--- src/rtl/exception_controller_if.sv ---
// Bundle between the exception sequencer and the datapath/memory around it.
// master is the sequencer's view; slave is the datapath/memory view.
interface exception_controller_if;
    logic        excOpcode;
    logic        excOverflow;
    logic        excDivZero;
    logic [31:0] pcCurrent;
    logic [7:0]  memData;
    logic [1:0]  causeSel;
    logic        causeWrite;
    logic        epcWrite;
    logic [31:0] epcValue;
    logic        memRead;
    logic [31:0] memAddr;
    logic        pcWrite;
    logic [31:0] pcValue;
    logic        busy;

    modport master (
        input  excOpcode, excOverflow, excDivZero, pcCurrent, memData,
        output causeSel, causeWrite, epcWrite, epcValue, memRead, memAddr,
               pcWrite, pcValue, busy
    );

    modport slave (
        output excOpcode, excOverflow, excDivZero, pcCurrent, memData,
        input  causeSel, causeWrite, epcWrite, epcValue, memRead, memAddr,
               pcWrite, pcValue, busy
    );
endinterface

--- src/rtl/exception_controller.sv ---
// Exception entry sequencer: saves Cause/EPC, fetches the handler vector byte, loads PC.
// Busy for 2+MEM_LATENCY cycles after the flag edge; flags are ignored while busy.
module exception_controller #(
    parameter int MEM_LATENCY  = 1,
    parameter int VEC_OPCODE   = 253,
    parameter int VEC_OVERFLOW = 254,
    parameter int VEC_DIVZERO  = 255
) (
    input  logic                   clk,
    input  logic                   reset,
    exception_controller_if.master bus
);

    typedef enum logic [1:0] {
        ST_IDLE,
        ST_SAVE,
        ST_WAIT,
        ST_LOAD
    } state_t;

    localparam logic [2:0] LAT = 3'(MEM_LATENCY);

    state_t      r_state,     w_state;
    logic [1:0]  r_cause_sel, w_cause_sel;
    logic        r_cause_wr,  w_cause_wr;
    logic        r_epc_wr,    w_epc_wr;
    logic [31:0] r_epc_val,   w_epc_val;
    logic        r_mem_rd,    w_mem_rd;
    logic [31:0] r_mem_addr,  w_mem_addr;
    logic        r_pc_wr,     w_pc_wr;
    logic [31:0] r_pc_val,    w_pc_val;
    logic        r_busy,      w_busy;
    logic [2:0]  r_cnt,       w_cnt;
    logic        w_any_exc;

    assign bus.causeSel   = r_cause_sel;
    assign bus.causeWrite = r_cause_wr;
    assign bus.epcWrite   = r_epc_wr;
    assign bus.epcValue   = r_epc_val;
    assign bus.memRead    = r_mem_rd;
    assign bus.memAddr    = r_mem_addr;
    assign bus.pcWrite    = r_pc_wr;
    assign bus.pcValue    = r_pc_val;
    assign bus.busy       = r_busy;

    // Outputs are computed for the state being entered, so every output is a flop.
    always_comb begin
        w_any_exc   = bus.excOpcode | bus.excOverflow | bus.excDivZero;
        w_state     = r_state;
        w_cause_sel = r_cause_sel;
        w_cause_wr  = 1'b0;
        w_epc_wr    = 1'b0;
        w_epc_val   = r_epc_val;
        w_mem_rd    = 1'b0;
        w_mem_addr  = 32'd0;
        w_pc_wr     = 1'b0;
        w_pc_val    = 32'd0;
        w_busy      = 1'b0;
        w_cnt       = r_cnt;

        case (r_state)
            ST_IDLE: begin
                if (w_any_exc) begin
                    w_state    = ST_SAVE;
                    w_cause_wr = 1'b1;
                    w_epc_wr   = 1'b1;
                    w_epc_val  = bus.pcCurrent - 32'd4;
                    w_mem_rd   = 1'b1;
                    w_busy     = 1'b1;
                    if (bus.excOpcode) begin
                        w_cause_sel = 2'b00;
                        w_mem_addr  = 32'(VEC_OPCODE);
                    end else if (bus.excOverflow) begin
                        w_cause_sel = 2'b01;
                        w_mem_addr  = 32'(VEC_OVERFLOW);
                    end else begin
                        w_cause_sel = 2'b10;
                        w_mem_addr  = 32'(VEC_DIVZERO);
                    end
                end
            end
            ST_SAVE: begin
                w_state    = ST_WAIT;
                w_cnt      = LAT;
                w_mem_rd   = 1'b1;
                w_mem_addr = r_mem_addr;
                w_busy     = 1'b1;
            end
            ST_WAIT: begin
                w_busy = 1'b1;
                if (r_cnt <= 3'd1) begin
                    // Last wait cycle: memData is valid at this edge.
                    w_state  = ST_LOAD;
                    w_cnt    = 3'd0;
                    w_pc_wr  = 1'b1;
                    w_pc_val = {24'd0, bus.memData};
                end else begin
                    w_cnt      = r_cnt - 3'd1;
                    w_mem_rd   = 1'b1;
                    w_mem_addr = r_mem_addr;
                end
            end
            ST_LOAD: begin
                w_state = ST_IDLE;
            end
            default: begin
                w_state = ST_IDLE;
            end
        endcase
    end

    always_ff @(posedge clk or negedge reset) begin
        if (!reset) begin
            r_state     <= ST_IDLE;
            r_cause_sel <= 2'b00;
            r_cause_wr  <= 1'b0;
            r_epc_wr    <= 1'b0;
            r_epc_val   <= 32'd0;
            r_mem_rd    <= 1'b0;
            r_mem_addr  <= 32'd0;
            r_pc_wr     <= 1'b0;
            r_pc_val    <= 32'd0;
            r_busy      <= 1'b0;
            r_cnt       <= 3'd0;
        end else begin
            r_state     <= w_state;
            r_cause_sel <= w_cause_sel;
            r_cause_wr  <= w_cause_wr;
            r_epc_wr    <= w_epc_wr;
            r_epc_val   <= w_epc_val;
            r_mem_rd    <= w_mem_rd;
            r_mem_addr  <= w_mem_addr;
            r_pc_wr     <= w_pc_wr;
            r_pc_val    <= w_pc_val;
            r_busy      <= w_busy;
            r_cnt       <= w_cnt;
        end
    end

endmodule

--- src/flat_wrapper.sv ---
// flat-port wrapper written by rule: the top's interface ports become plain ports
module exception_controller_flat 
#(
    parameter int MEM_LATENCY  = 1,
    parameter int VEC_OPCODE   = 253,
    parameter int VEC_OVERFLOW = 254,
    parameter int VEC_DIVZERO  = 255
)
  (clk, reset, bus_excOpcode, bus_excOverflow, bus_excDivZero, bus_pcCurrent, bus_memData, bus_causeSel, bus_causeWrite, bus_epcWrite, bus_epcValue, bus_memRead, bus_memAddr, bus_pcWrite, bus_pcValue, bus_busy);
  exception_controller_if bus_i ();
  input  logic clk;
  input  logic reset;
  input wire logic [$bits(bus_i.excOpcode)-1:0] bus_excOpcode;
  input wire logic [$bits(bus_i.excOverflow)-1:0] bus_excOverflow;
  input wire logic [$bits(bus_i.excDivZero)-1:0] bus_excDivZero;
  input wire logic [$bits(bus_i.pcCurrent)-1:0] bus_pcCurrent;
  input wire logic [$bits(bus_i.memData)-1:0] bus_memData;
  output wire logic [$bits(bus_i.causeSel)-1:0] bus_causeSel;
  output wire logic [$bits(bus_i.causeWrite)-1:0] bus_causeWrite;
  output wire logic [$bits(bus_i.epcWrite)-1:0] bus_epcWrite;
  output wire logic [$bits(bus_i.epcValue)-1:0] bus_epcValue;
  output wire logic [$bits(bus_i.memRead)-1:0] bus_memRead;
  output wire logic [$bits(bus_i.memAddr)-1:0] bus_memAddr;
  output wire logic [$bits(bus_i.pcWrite)-1:0] bus_pcWrite;
  output wire logic [$bits(bus_i.pcValue)-1:0] bus_pcValue;
  output wire logic [$bits(bus_i.busy)-1:0] bus_busy;
  assign bus_i.excOpcode = bus_excOpcode;
  assign bus_i.excOverflow = bus_excOverflow;
  assign bus_i.excDivZero = bus_excDivZero;
  assign bus_i.pcCurrent = bus_pcCurrent;
  assign bus_i.memData = bus_memData;
  assign bus_causeSel = bus_i.causeSel;
  assign bus_causeWrite = bus_i.causeWrite;
  assign bus_epcWrite = bus_i.epcWrite;
  assign bus_epcValue = bus_i.epcValue;
  assign bus_memRead = bus_i.memRead;
  assign bus_memAddr = bus_i.memAddr;
  assign bus_pcWrite = bus_i.pcWrite;
  assign bus_pcValue = bus_i.pcValue;
  assign bus_busy = bus_i.busy;
  exception_controller #(.MEM_LATENCY(MEM_LATENCY), .VEC_OPCODE(VEC_OPCODE), .VEC_OVERFLOW(VEC_OVERFLOW), .VEC_DIVZERO(VEC_DIVZERO)) u_core (.clk(clk), .reset(reset), .bus(bus_i));
endmodule
--- config.mk ---
export PLATFORM = asap7
export DESIGN_NAME = exception_controller_flat
export DESIGN_NICKNAME = d
export VERILOG_FILES = /design/src/rtl/exception_controller_if.sv /design/src/rtl/exception_controller.sv /design/src/flat_wrapper.sv
export SDC_FILE = /design/constraint.sdc
export NUM_CORES = 1
export LEC_CHECK = 0
export ABC_AREA = 1
export BUFFER_PORTS_ARGS = -buffer_cell BUFx3_ASAP7_75t_R
export CORE_UTILIZATION = 52
export CORNER = TC
export DETAILED_ROUTE_END_ITERATION = 8
export PLACE_DENSITY = 0.88
export SETUP_SLACK_MARGIN = 40.0
export SLEW_MARGIN = 25
export SYNTH_ARGS = -nofsm -noshare
export SYNTH_HDL_FRONTEND = slang
export SYNTH_SLANG_ARGS = --single-unit
export TNS_END_PERCENT = 30
--- constraint.sdc ---
# times in ps, capacitances in fF
create_clock -name clk -period 270 [get_ports clk]
set_input_delay 54 -clock clk [delete_from_list [all_inputs] [get_ports clk]]
set_output_delay 54 -clock clk [all_outputs]
set_load 3 [all_outputs]
# Yosys cells after proc, flatten, opt, wreduce, memory -nomap -nowiden
# Index checks and enable logic that the tools add are counted.
# op_classes
add_sub_neg	2
magnitude_cmp	1
n_eq_ne	5
n_mux	21
bitwise_logic	3
reduce_logical	6
# ops
op	n
$mux 32	4
$pmux 32 s3	1
$sub 32x3->32 const B	1
$mux 2	4
$mux 8	1
$pmux 2 s4	1
$mux 1	6
$pmux 3 s2	1
$reduce_and 2->1	3
$eq 2x2->1 const B	2
$ne 2x1->1 const B	2
$le 3x1->1 const B	1
$mux 3	1
$pmux 1 s3	1
$sub 3x1->3 const B	1
$eq 2x1->1 const B	1
$logic_not 2->1	1
$or 1x1->1	2
$pmux 1 s2	1
$reduce_bool 2->1	1
$reduce_or 2->1	1
$not 1->1	1
# word_totals
regBits	107
word_cells	48

# Longest topological paths before layout
# Gate-level depths: netlist of run 1.
# depth
word_depth	4
ltp_mapped	8
mapped_depth_nobuf	8

# Worst setup path before layout of run 1
# OpenSTA, ideal clock, no wires.
# synth_timing
path_kind	input to register
start	input bus_excOverflow
end	register u_core.r_epc_val[23] (netlist: u_core.bus.epcValue[23])
setup_ps	26.4
arrival_time_ps	200.8
required_time_ps	243.6
setup_slack_ps	42.7
stages	7
n_path_buf	1
cell_sequence	INVx1 > AND3x1 > NOR3x1 > INVx2 > BUFx3 > NAND2x1 > OAI21x1
# synth_via
elab_chain_len	3
# synth_rtl
element	line_no	source
start: declaration	flat_wrapper.sv:14	input wire logic [$bits(bus_i.excOverflow)-1:0] bus_excOverflow;
$or 1x1->1 (2 in series)	exception_controller.sv:48	w_any_exc = bus.excOpcode | bus.excOverflow | bus.excDivZero;
$reduce_and 2->1 (no source line)	-	
end signal: assignment	exception_controller.sv:130	r_epc_val <= w_epc_val;
end: declaration	exception_controller.sv:27	logic [31:0] r_epc_val, w_epc_val;
# Every way passes these cells.
# A chain may end at the register's enable or synchronous reset.

==> results of run 1 <==
-- synthesized netlist by cell type (2+ instances only) --
library cell  instances
BUFx2                56
XOR2x2                7
NOR2x1               62
NAND2x2               3
OAI21x1              22
NOR3x1                4
OR2x2                 2
AO21x1               20
NAND2x1              50
AOI21x1              16
XNOR2x2               2
BUFx3                 4
OA21x2                3
NOR2x2                5
DFFASRHQNx1          54
INVx1                81
AND2x2               32
AND3x1                9
INVx2                 3
-- kinds of logic (layout without fill, tap and decap cells) --
group	Yosys count	after routing	share of synthesized area, %
xor gates and xnor gates	9	9	2.74
other	2	102	0.166
and+or+nand+nor	169	169	29.7
DFF	54	54	38.8
buffers and inverters	145	209	15.7
AOI/OAI and AO/OA	63	63	12.8
-- flip-flops by register name (all words and copies together) (netlist names) --
signal and flops:
u_core.bus.memRead 1, u_core.bus.busy 1, u_core.r_state 2, u_core.bus.causeWrite 1, u_core.bus.pcWrite 1, u_core.r_cnt 3, u_core.bus.memAddr 3, u_core.bus.causeSel 2
u_core.bus.pcValue 8, u_core.bus.epcValue 32
-- cells in the final DEF (no fill, tap or decap), types with 9 or more instances in the layout --
cell type,synthesis,routed
BUFx3,4,104
NOR2x1,62,62
AOI21x1,16,16
BUFx2,56,15
TIEHIx1,1,54
OAI21x1,22,22
AND3x1,9,9
AO21x1,20,20
AND2x2,32,32
NAND2x1,50,50
DFFASRHQNx1,54,54
TIELOx1,1,48
INVx1,81,80
-- repair_timing --
action	CTS	global route
endpoints found under the setup margin	12	49
hold buffers	6	4
endpoints found under the hold margin	6	4
setup buffers	0	3
cloned	0	0
resized for setup	1	3
-- worst register-to-register path, stage delays in order, from the launching register on --
cell,delay [ps]
DFFASRHQNx1,71
INVx1,19
NOR3x1,29
BUFx6f,39
OAI21x1,36
OAI21x1,12
-- layout make-up --
| cell class | count | area (µm²) |
|---|---|---|
| tap | 74 | 2.16 |
| sequential | 54 | 20.5 |
| inverter | 84 | 3.73 |
| clock inverter | 2 | 0.204 |
| timing repair buffer | 117 | 10.3 |
| tie | 102 | 4.46 |
| clock buffer | 6 | 0.539 |
| multi-input combinational | 241 | 23.9 |
| fill | 556 | 34.6 |
-- routing by layer --
layer | wire length, µm | up-vias | part of all wire [%]
M1 | - | 1481 | -
M2 | 381 | 1999 | 35
M3 | 542 | 272 | 50
M4 | 114 | 73 | 10
M5 | 55 | 0 | 5.0
M6 | 0 | 0 | 0
M7 | 0 | - | 0
-- final timing paths --
check,endpoint,slack (ps),cells past startpoint
worst max-delay path,bus_memAddr[4],39,2
worst min-delay path,u_core.bus.pcValue[5]$_DFF_PN0_,11,1
worst max register to register,u_core.bus.epcValue[19]$_DFFE_PN0P_,45,5
worst min register to register,u_core.bus.epcValue[17]$_DFFE_PN0P_,55,1
max in group asynchronous,u_core.bus.epcValue[19]$_DFFE_PN0P_,216,1
min in group clk,u_core.bus.epcValue[8]$_DFFE_PN0P_,13,3
-- power by group through the flow --
stage / combinational [mW] / sequential [mW] / clock (mW)
floorplan: 0.506 / 0.427 / 0
global placement: 0.707 / 0.434 / 0
detailed placement: 0.714 / 0.436 / 0
CTS: 0.719 / 0.428 / 0.118
global route: 0.764 / 0.431 / 0.125
finish: 0.727 / 0.425 / 0.116
-- metrics by stage --
step	worst slack [ps]	hold slack (ps)	instances	total power [mW]
3_5_place_dp	14.7	57.4	659	1.15
6_report	38.7	11.3	680	1.27
2_1_floorplan	42.7	32.8	542	0.933
4_1_cts	35.9	0.0892	673	1.26
5_1_grt	28.1	6.20	680	1.32
3_3_place_gp	20.7	56.7	659	1.14
==> metrics.cfg, run 1 <==
[place]
dpl_cell_area_um2 = 63.9
gp_congestion = 0.529
place_hpwl_um = 915
io_buffers = 99

[power]
p_clk_share_pct = 9.1
vdd_ir_drop_max_v = 0.00767
intPower_uw = 719
p_leak_nw = 43.5
combPwrFrac_pct = 57.3
pwr-share-seq_pct = 33.5
p_per_area_mw_per_mm2 = 19300
p_switching_uw = 549
p_sw_share_pct = 43.3

[critical_path]
crit_fanout = 7
reg2reg_from = u_core.r_state[1]$_DFFE_PN0P_
crit_chain = INVx2, BUFx3
cpPeakStageDelay_ps = 70
crit_type = reg2out
crit_path_top_delay_cell = DFFASRHQNx1
critPathRequiredTime_ps = 216
crit_path_end_kind = output port
cp.arrival_ps = 177
crit_buf_inv = 2
cp_top_family = flip-flops
setup.worst_path.start_class = register
cp-startpoint = u_core.bus.memAddr[6]$_DFFE_PN0P_

[cts]
clock-sinks = 54
cts_buffers = 5
clkTransAtPathRegs_ps = 53
cts-root-buf = BUFx2
clk_latency_ps = 60
cts_tree = built
clk_path_buf_depth = 2
htreeDepth = 2

[global_routing]
m3_usage_pct = 18.8
grt_first_pass_wirelength_um = 1760
globalRoute.totalOverflow = 0
grt_max_degree = 55
use_m4_pct = 2.85
m2_usage_pct = 20.2
grt_pass1_vias = 3768
grtUsageTotal_pct = 9.14
gr-max-usage-layer = M2

[timing]
fin_tns_setup_ps = 0
fin_crit_ps = 231
hold_viol = 0
fmax_mhz = 4320
slew_viol_final = 0
rsz0062_at_grt = yes
period_share_pct = 85.7
setup-violations-final = 0
worstMarginPinSlew_ps = 164
max-slew-margin-rel_pct = 48.9
finClkSkew_ps = 6.97

[logic_synthesis]
yosysTopAreaCell = DFFASRHQNx1
syn_inst = 442
synth_area_um2 = 52.7
synth_area_leaders = DFFASRHQNx1 39%, NOR2x1 10%, NAND2x1 8.3%
avgSynthCellArea_um2 = 0.119
synth_cell_type_count = 26
ys_seq_elements = 54
yosysWarningCount = 1
ys.flop_type = DFFASRHQNx1
synth-seq-area-share_pct = 38.8
synth_top_area_share_pct = 38.8
async_reset_ff_share_pct = 100

[routing]
wire_per_inst_um = 1.61
vias = 3825
drcViolationCount = 0
vias_per_cell = 5.63
first_pass_iters = 2
ant_nets = 0
finalWirelength_um = 1090
drt_iter0_drc = 69

[layout]
final_nets = 650
areaGrowthSynthToFinish_pct = 24.6
finish.utilization_pct = 65.5
n_antenna_cell = 0
drive_gt1_share_pct = 30.4
final_cell_area_um2 = 65.7

[floorplan]
initial_core_util_pct = 52.6
core_um2 = 100
die_h_um = 12.1
ios = 148
die_area_um2 = 146
rows = 37
die_w_um = 12.1

[status]
status = complete, no violations

[flow_run]
max_cap_viol_count = 0

[min_path]
hp-class = in2async

Power figures use the tool's default switching activity.
==> inputs of run 2 (changes only) <==
Settings changed: CORE_UTILIZATION 52 to 47, PLACE_DENSITY 0.88 to 0.84.
Clock period 270 ps to 200 ps, I/O delays scaled along.
==> run 2 against run 1 <==
The flow now finishes with violations (setup timing); global-route usage fell by 0.29 points; largest power group unchanged; non-clock buffer count up 65; worst hold slack worse by 8.2 ps; first-iteration DRC count up 2.9%; wire length grew 7.0%; cell count rose by 10%; register-to-register slack worse by 57 ps; flip-flop and latch count did not move.
==> metrics.cfg, run 2 (synthesized netlist as in run 1, its figures left out) <==
[timing]
slew_viol_final = 0
hold_viol = 0
fin_crit_ps = 212
fmax_mhz = 4720
fin_ws_ps = -11.7
rsz0062_at_grt = yes
setup-violations-final = 73
finClkSkew_ps = 4.86
worstMarginPinSlew_ps = 166
max-slew-margin-rel_pct = 48.1
period_share_pct = 106

[min_path]
holdCritStartpoint = bus_excOpcode
whs_path_depth = 3
hp-class = in2reg

[place]
placedCellCount = 710
io_buffers = 99
place_hpwl_um = 934
dpl_cell_area_um2 = 68.8
dp_slack_ps = -34.5
gp_congestion = 0.520

[floorplan]
die_area_um2 = 159
rows = 38
die_h_um = 12.6
initial_core_util_pct = 48.8
ios = 148
core_um2 = 108
die_w_um = 12.6

[global_routing]
grt_pass1_vias = 4003
globalRoute.totalOverflow = 0
grtUsageTotal_pct = 8.85
grt_max_degree = 55
grt_first_pass_wirelength_um = 1880

[routing]
wl_m3_um = 572
wire_per_inst_um = 1.56
finalWirelength_um = 1170
wl_m4_um = 130
first_pass_iters = 3
drt_iter0_drc = 71
drcViolationCount = 0
wl_m2_um = 416
vias = 4081
vias_per_cell = 5.46
ant_nets = 0

[cts]
htreeDepth = 2
cts-root-buf = BUFx2
cts_tree = built
cts_buffers = 5
clock-sinks = 54
clk_latency_ps = 57
clkTransAtPathRegs_ps = 44
clk_path_buf_depth = 2

[layout]
layoutNonFillerInstCount = 748
layout_commonest_cell = BUFx3
final_cell_area_um2 = 73.7
drive_gt1_share_pct = 40.8
final_cell_mix = 153 x BUFx3, 68 x INVx1, 56 x NOR2x1
n_antenna_cell = 0
areaGrowthSynthToFinish_pct = 39.7
largest_register_ffs = 32
finish.utilization_pct = 68.2
final_nets = 716

[critical_path]
reg2reg_from = u_core.r_state[0]$_DFFE_PN0P_
crit_fanout = 5
cpPeakStageDelay_ps = 73
ff2ff_path_depth = 6
critPathRequiredTime_ps = 241
setup.worst_path.start_class = register
reg2reg_setup_slack_ps = -12
crit_path_top_delay_cell = DFFASRHQNx1
cp-startpoint = u_core.r_state[0]$_DFFE_PN0P_
crit_type = reg2reg
cp-endpoint = u_core.bus.epcValue[8]$_DFFE_PN0P_
worstReg2RegEnd = u_core.bus.epcValue[8]$_DFFE_PN0P_
crit_chain = INVx2, NOR3x2, INVx4, BUFx6f, AOI21x1, AOI22x1
crit_path_end_kind = register
cp.arrival_ps = 253

[status]
status = complete, but fails checks
violations = setup timing

[flow_run]
max_cap_viol_count = 0

[power]
p_leak_nw = 56.3
vdd_ir_drop_max_v = 0.0158
p_total_mw = 1.94
p_per_area_mw_per_mm2 = 26400

-- run 2: how the worst min path moves through the flow --
| stage | to | slack, ps |
|---|---|---|
| after floorplan | u_core.bus.busy$_DFF_PN0_ | 19 |
| after global placement | u_core.bus.epcValue[9]$_DFFE_PN0P_ | 57 |
| after detailed placement | u_core.bus.epcValue[9]$_DFFE_PN0P_ | 57 |
| after CTS | u_core.bus.causeSel[0]$_DFFE_PN0P_ | 1 |
| after global routing | u_core.bus.causeSel[0]$_DFFE_PN0P_ | 0.6 |
| final | u_core.bus.causeSel[0]$_DFFE_PN0P_ | 3 |
-- run 2: what timing repair did --
item	in CTS	in global routing
hold buffers	11	1
endpoints found under the setup margin	109	109
pin swaps	9	10
endpoints found under the hold margin	11	4
resized for setup	29	10
gates cloned	1	0
setup buffers	9	8
-- run 2: critical path, delay by kind of cell, from the launching register on --
kind                   cells  cell delay, ps
and+or+nand+nor            1              28
buffers and inverters      3              66
DFF                        1              73
AOI/OAI and AO/OA          2              25
-- run 2: layout make-up --
cell class	instances	area, µm²
fill	573	34.4
sequential	54	20.5
inverter	84	3.98
multi-input combinational	242	24.8
clock buffer	8	0.816
tap	76	2.22
timing repair buffer	182	17.0
tie	102	4.46
-- run 2: layer usage --
| metal | vias up | GRT usage, % | part of all wire [%] |
|---|---|---|---|
| M4 | 70 | 3.21 | 11 |
| M1 | 1613 | - | - |
| M2 | 2131 | 19.2 | 36 |
| M5 | 0 | 2.54 | 4.2 |
| M3 | 267 | 18.3 | 49 |
| M7 | - | 0 | 0 |
| M6 | 0 | 0 | 0 |
-- run 2: where the power goes --
part / switching [mW] / leakage [nW] / internal, mW
Combinational: 0.633 / 46.3 / 0.571
Clock: 0.0983 / 0.955 / 0.0682
Sequential: 0.0692 / 9.05 / 0.502
Total: 0.801 / 56.3 / 1.14
-- run 2: stage by stage --
step | hold WS, ps | TNS [ps]
global route | 0.593 | -1159
CTS | 1.20 | -622
finish | 3.17 | -505
global placement | 56.6 | -773
floorplan | 18.8 | -1.16
detailed placement | 57.1 | -952
==> inputs of run 3 (changes only) <==
Settings changed: CORE_UTILIZATION 47 to 35, PLACE_DENSITY 0.84 to 0.68.
==> run 3 against run 2 <==
The flow still finishes with violations (setup timing); count of clock-buffer cells in the layout fell by 2; worst hold slack worse by 0.40 ps; wire length rose by 6.9%; global-route usage is 1.2 points lower; cell area up 1.4%; sequential share of layout area decreased by 0.40 points; die area rose by 28%; total power increased by 1.4%; via count increased by 0.37%; setup slack lost 7.3 ps; register-to-register slack worse by 7 ps; flip-flop and latch count is the same; highest routed layer unchanged.
==> metrics.cfg, run 3 (synthesized netlist as in run 1, its figures left out) <==
[power]
vdd_ir_drop_max_v = 0.00666
p_switching_uw = 822
combPwrFrac_pct = 61.4
p_clk_share_pct = 9.2
p_leak_nw = 57.2
p_sw_share_pct = 41.8
intPower_mw = 1.15
p_per_area_mw_per_mm2 = 26300
pwr-share-seq_pct = 29.5

[layout]
n_antenna_cell = 0
areaGrowthSynthToFinish_pct = 41.7
largest_register_ffs = 32
layoutNonFillerInstCount = 768
drive_gt1_share_pct = 41.3
layout_commonest_cell = BUFx3
final_cell_area_um2 = 74.8
final_nets = 722
final_cell_mix = 158 x BUFx3, 69 x INVx1, 54 x DFFASRHQNx1, 54 x TIEHIx1, 51 x NOR2x1

[cts]
clk_path_buf_depth = 2
clock-sinks = 54
cts_buffers = 5
cts-root-buf = BUFx4
clk_latency_ps = 62
cts_tree = built
clkTransAtPathRegs_ps = 31
htreeDepth = 2

[place]
dpl_cell_area_um2 = 70.0
io_buffers = 99
place_hpwl_um = 1020
gp_congestion = 0.542
placedCellCount = 734

[floorplan]
die_h_um = 14.3
initial_core_util_pct = 35.6
core_um2 = 148
die_area_um2 = 204
die_w_um = 14.3
rows = 45
ios = 148

[routing]
finalWirelength_um = 1250
drcViolationCount = 0
drt_iter0_drc = 48
wire_per_inst_um = 1.63
ant_nets = 0
vias = 4096
first_pass_iters = 3
vias_per_cell = 5.33

[timing]
hold_viol = 0
max-slew-margin-rel_pct = 71.2
fin_tns_setup_ps = -568
setup-violations-final = 80
period_share_pct = 110
slew_viol_final = 0
rsz0062_at_grt = yes
worstMarginPinSlew_ps = 92.2
fin_crit_ps = 219
finClkSkew_ps = 4.18
fmax_mhz = 4560
fin_ws_ps = -19.1

[critical_path]
crit_type = reg2reg
crit_path_end_kind = register
ff2ff_path_depth = 7
setup.worst_path.start_class = register
crit_path_top_delay_cell = DFFASRHQNx1
crit_buf_inv = 3
crit_chain = INVx2, BUFx3, NOR2x2, AND2x4, BUFx6f, AND3x1, AO21x1
cp_top_family = flip-flops
critPathRequiredTime_ps = 246
cp.arrival_ps = 265
cpPeakStageDelay_ps = 69
crit_fanout = 3
reg2reg_from = u_core.r_state[0]$_DFFE_PN0P_
cp-startpoint = u_core.r_state[0]$_DFFE_PN0P_
cp.depth = 7

[status]
violations = setup timing
status = complete, but fails checks

[global_routing]
globalRoute.totalOverflow = 0
grtUsageTotal_pct = 7.69
grt_pass1_vias = 4208
grt_first_pass_wirelength_um = 2020
grt_max_degree = 25

[min_path]
hp-class = in2reg
holdCritStartpoint = bus_excOpcode
whs_path_depth = 3

[flow_run]
max_cap_viol_count = 0

run 3: cell count changes in the layout (fill, tap and decap cells not counted), moves of 4 or more:
| cell | delta |
|---|---|
| BUFx4 | +5 |
| BUFx3 | +5 |
| NOR2x2 | +5 |
| NOR2x1 | -5 |
| BUFx2 | -4 |
run 3: power groups by stage:
stage | registers, mW | clock network (mW) | logic (mW)
floorplan | 0.578 | 0 | 0.736
global placement | 0.586 | 0 | 1.05
detailed placement | 0.589 | 0 | 1.06
CTS | 0.579 | 0.185 | 1.15
global route | 0.588 | 0.195 | 1.27
finish | 0.580 | 0.181 | 1.21
run 3: per-stage QoR:
| step | hold WS (ps) | utilization (%) | power (mW) | worst slack [ps] |
|---|---|---|---|---|
| after floorplan | 18.8 | - | 1.31 | -1.12 |
| after global placement | 46.4 | 47.2 | 1.64 | -30.2 |
| after detailed placement | 46.8 | 47.2 | 1.65 | -34.4 |
| after CTS | 1.69 | 49.5 | 1.91 | -15.7 |
| after global routing | -0.0598 | 50.4 | 2.05 | -26.8 |
| final | 2.77 | 50.4 | 1.97 | -19.1 |
run 3: final cells by class:
cell class	count	area [µm²]
clock inverters	2	0.204
multi-input cells	242	24.9
flip-flops and latches	54	20.5
inverters	84	3.97
fillers	803	73.5
well taps	90	2.62
clock buffers	6	0.685
repair buffers	188	17.5
tie cells	102	4.46
run 3: worst paths after layout:
kind | end | slack [ps]
worst min register to register | u_core.bus.epcValue[9]$_DFFE_PN0P_ | 55
worst min-delay path | u_core.bus.causeSel[0]$_DFFE_PN0P_ | 3
min in group asynchronous | u_core.bus.epcValue[17]$_DFFE_PN0P_ | 4
worst max register to register | u_core.r_cnt[1]$_DFFE_PN0P_ | -19
max in group asynchronous | u_core.bus.epcValue[12]$_DFFE_PN0P_ | 148
worst max-delay path | u_core.r_cnt[1]$_DFFE_PN0P_ | -19
run 3: routing by layer:
layer	GRT usage (%)	routed length (µm)	up-vias
M1	-	-	1625
M2	16.6	463	2104
M3	15.8	617	285
M4	2.33	106	82
M5	2.75	63	0
M6	0	0	0
M7	0	0	-
run 3: what timing repair did:
item	4_1_cts	5_1_grt
resized for setup	16	22
hold buffers	14	0
setup buffers	6	5
gates cloned	1	0
endpoints found under the setup margin	109	109
pin swaps	3	3
hold endpoints to repair	30	0
run 3: tightest hold or removal path, delay by kind of cell:
kind / cells / cell delay [ps]
buffers and inverters: 1 / 13
AO/OA/AOI/OAI: 2 / 30
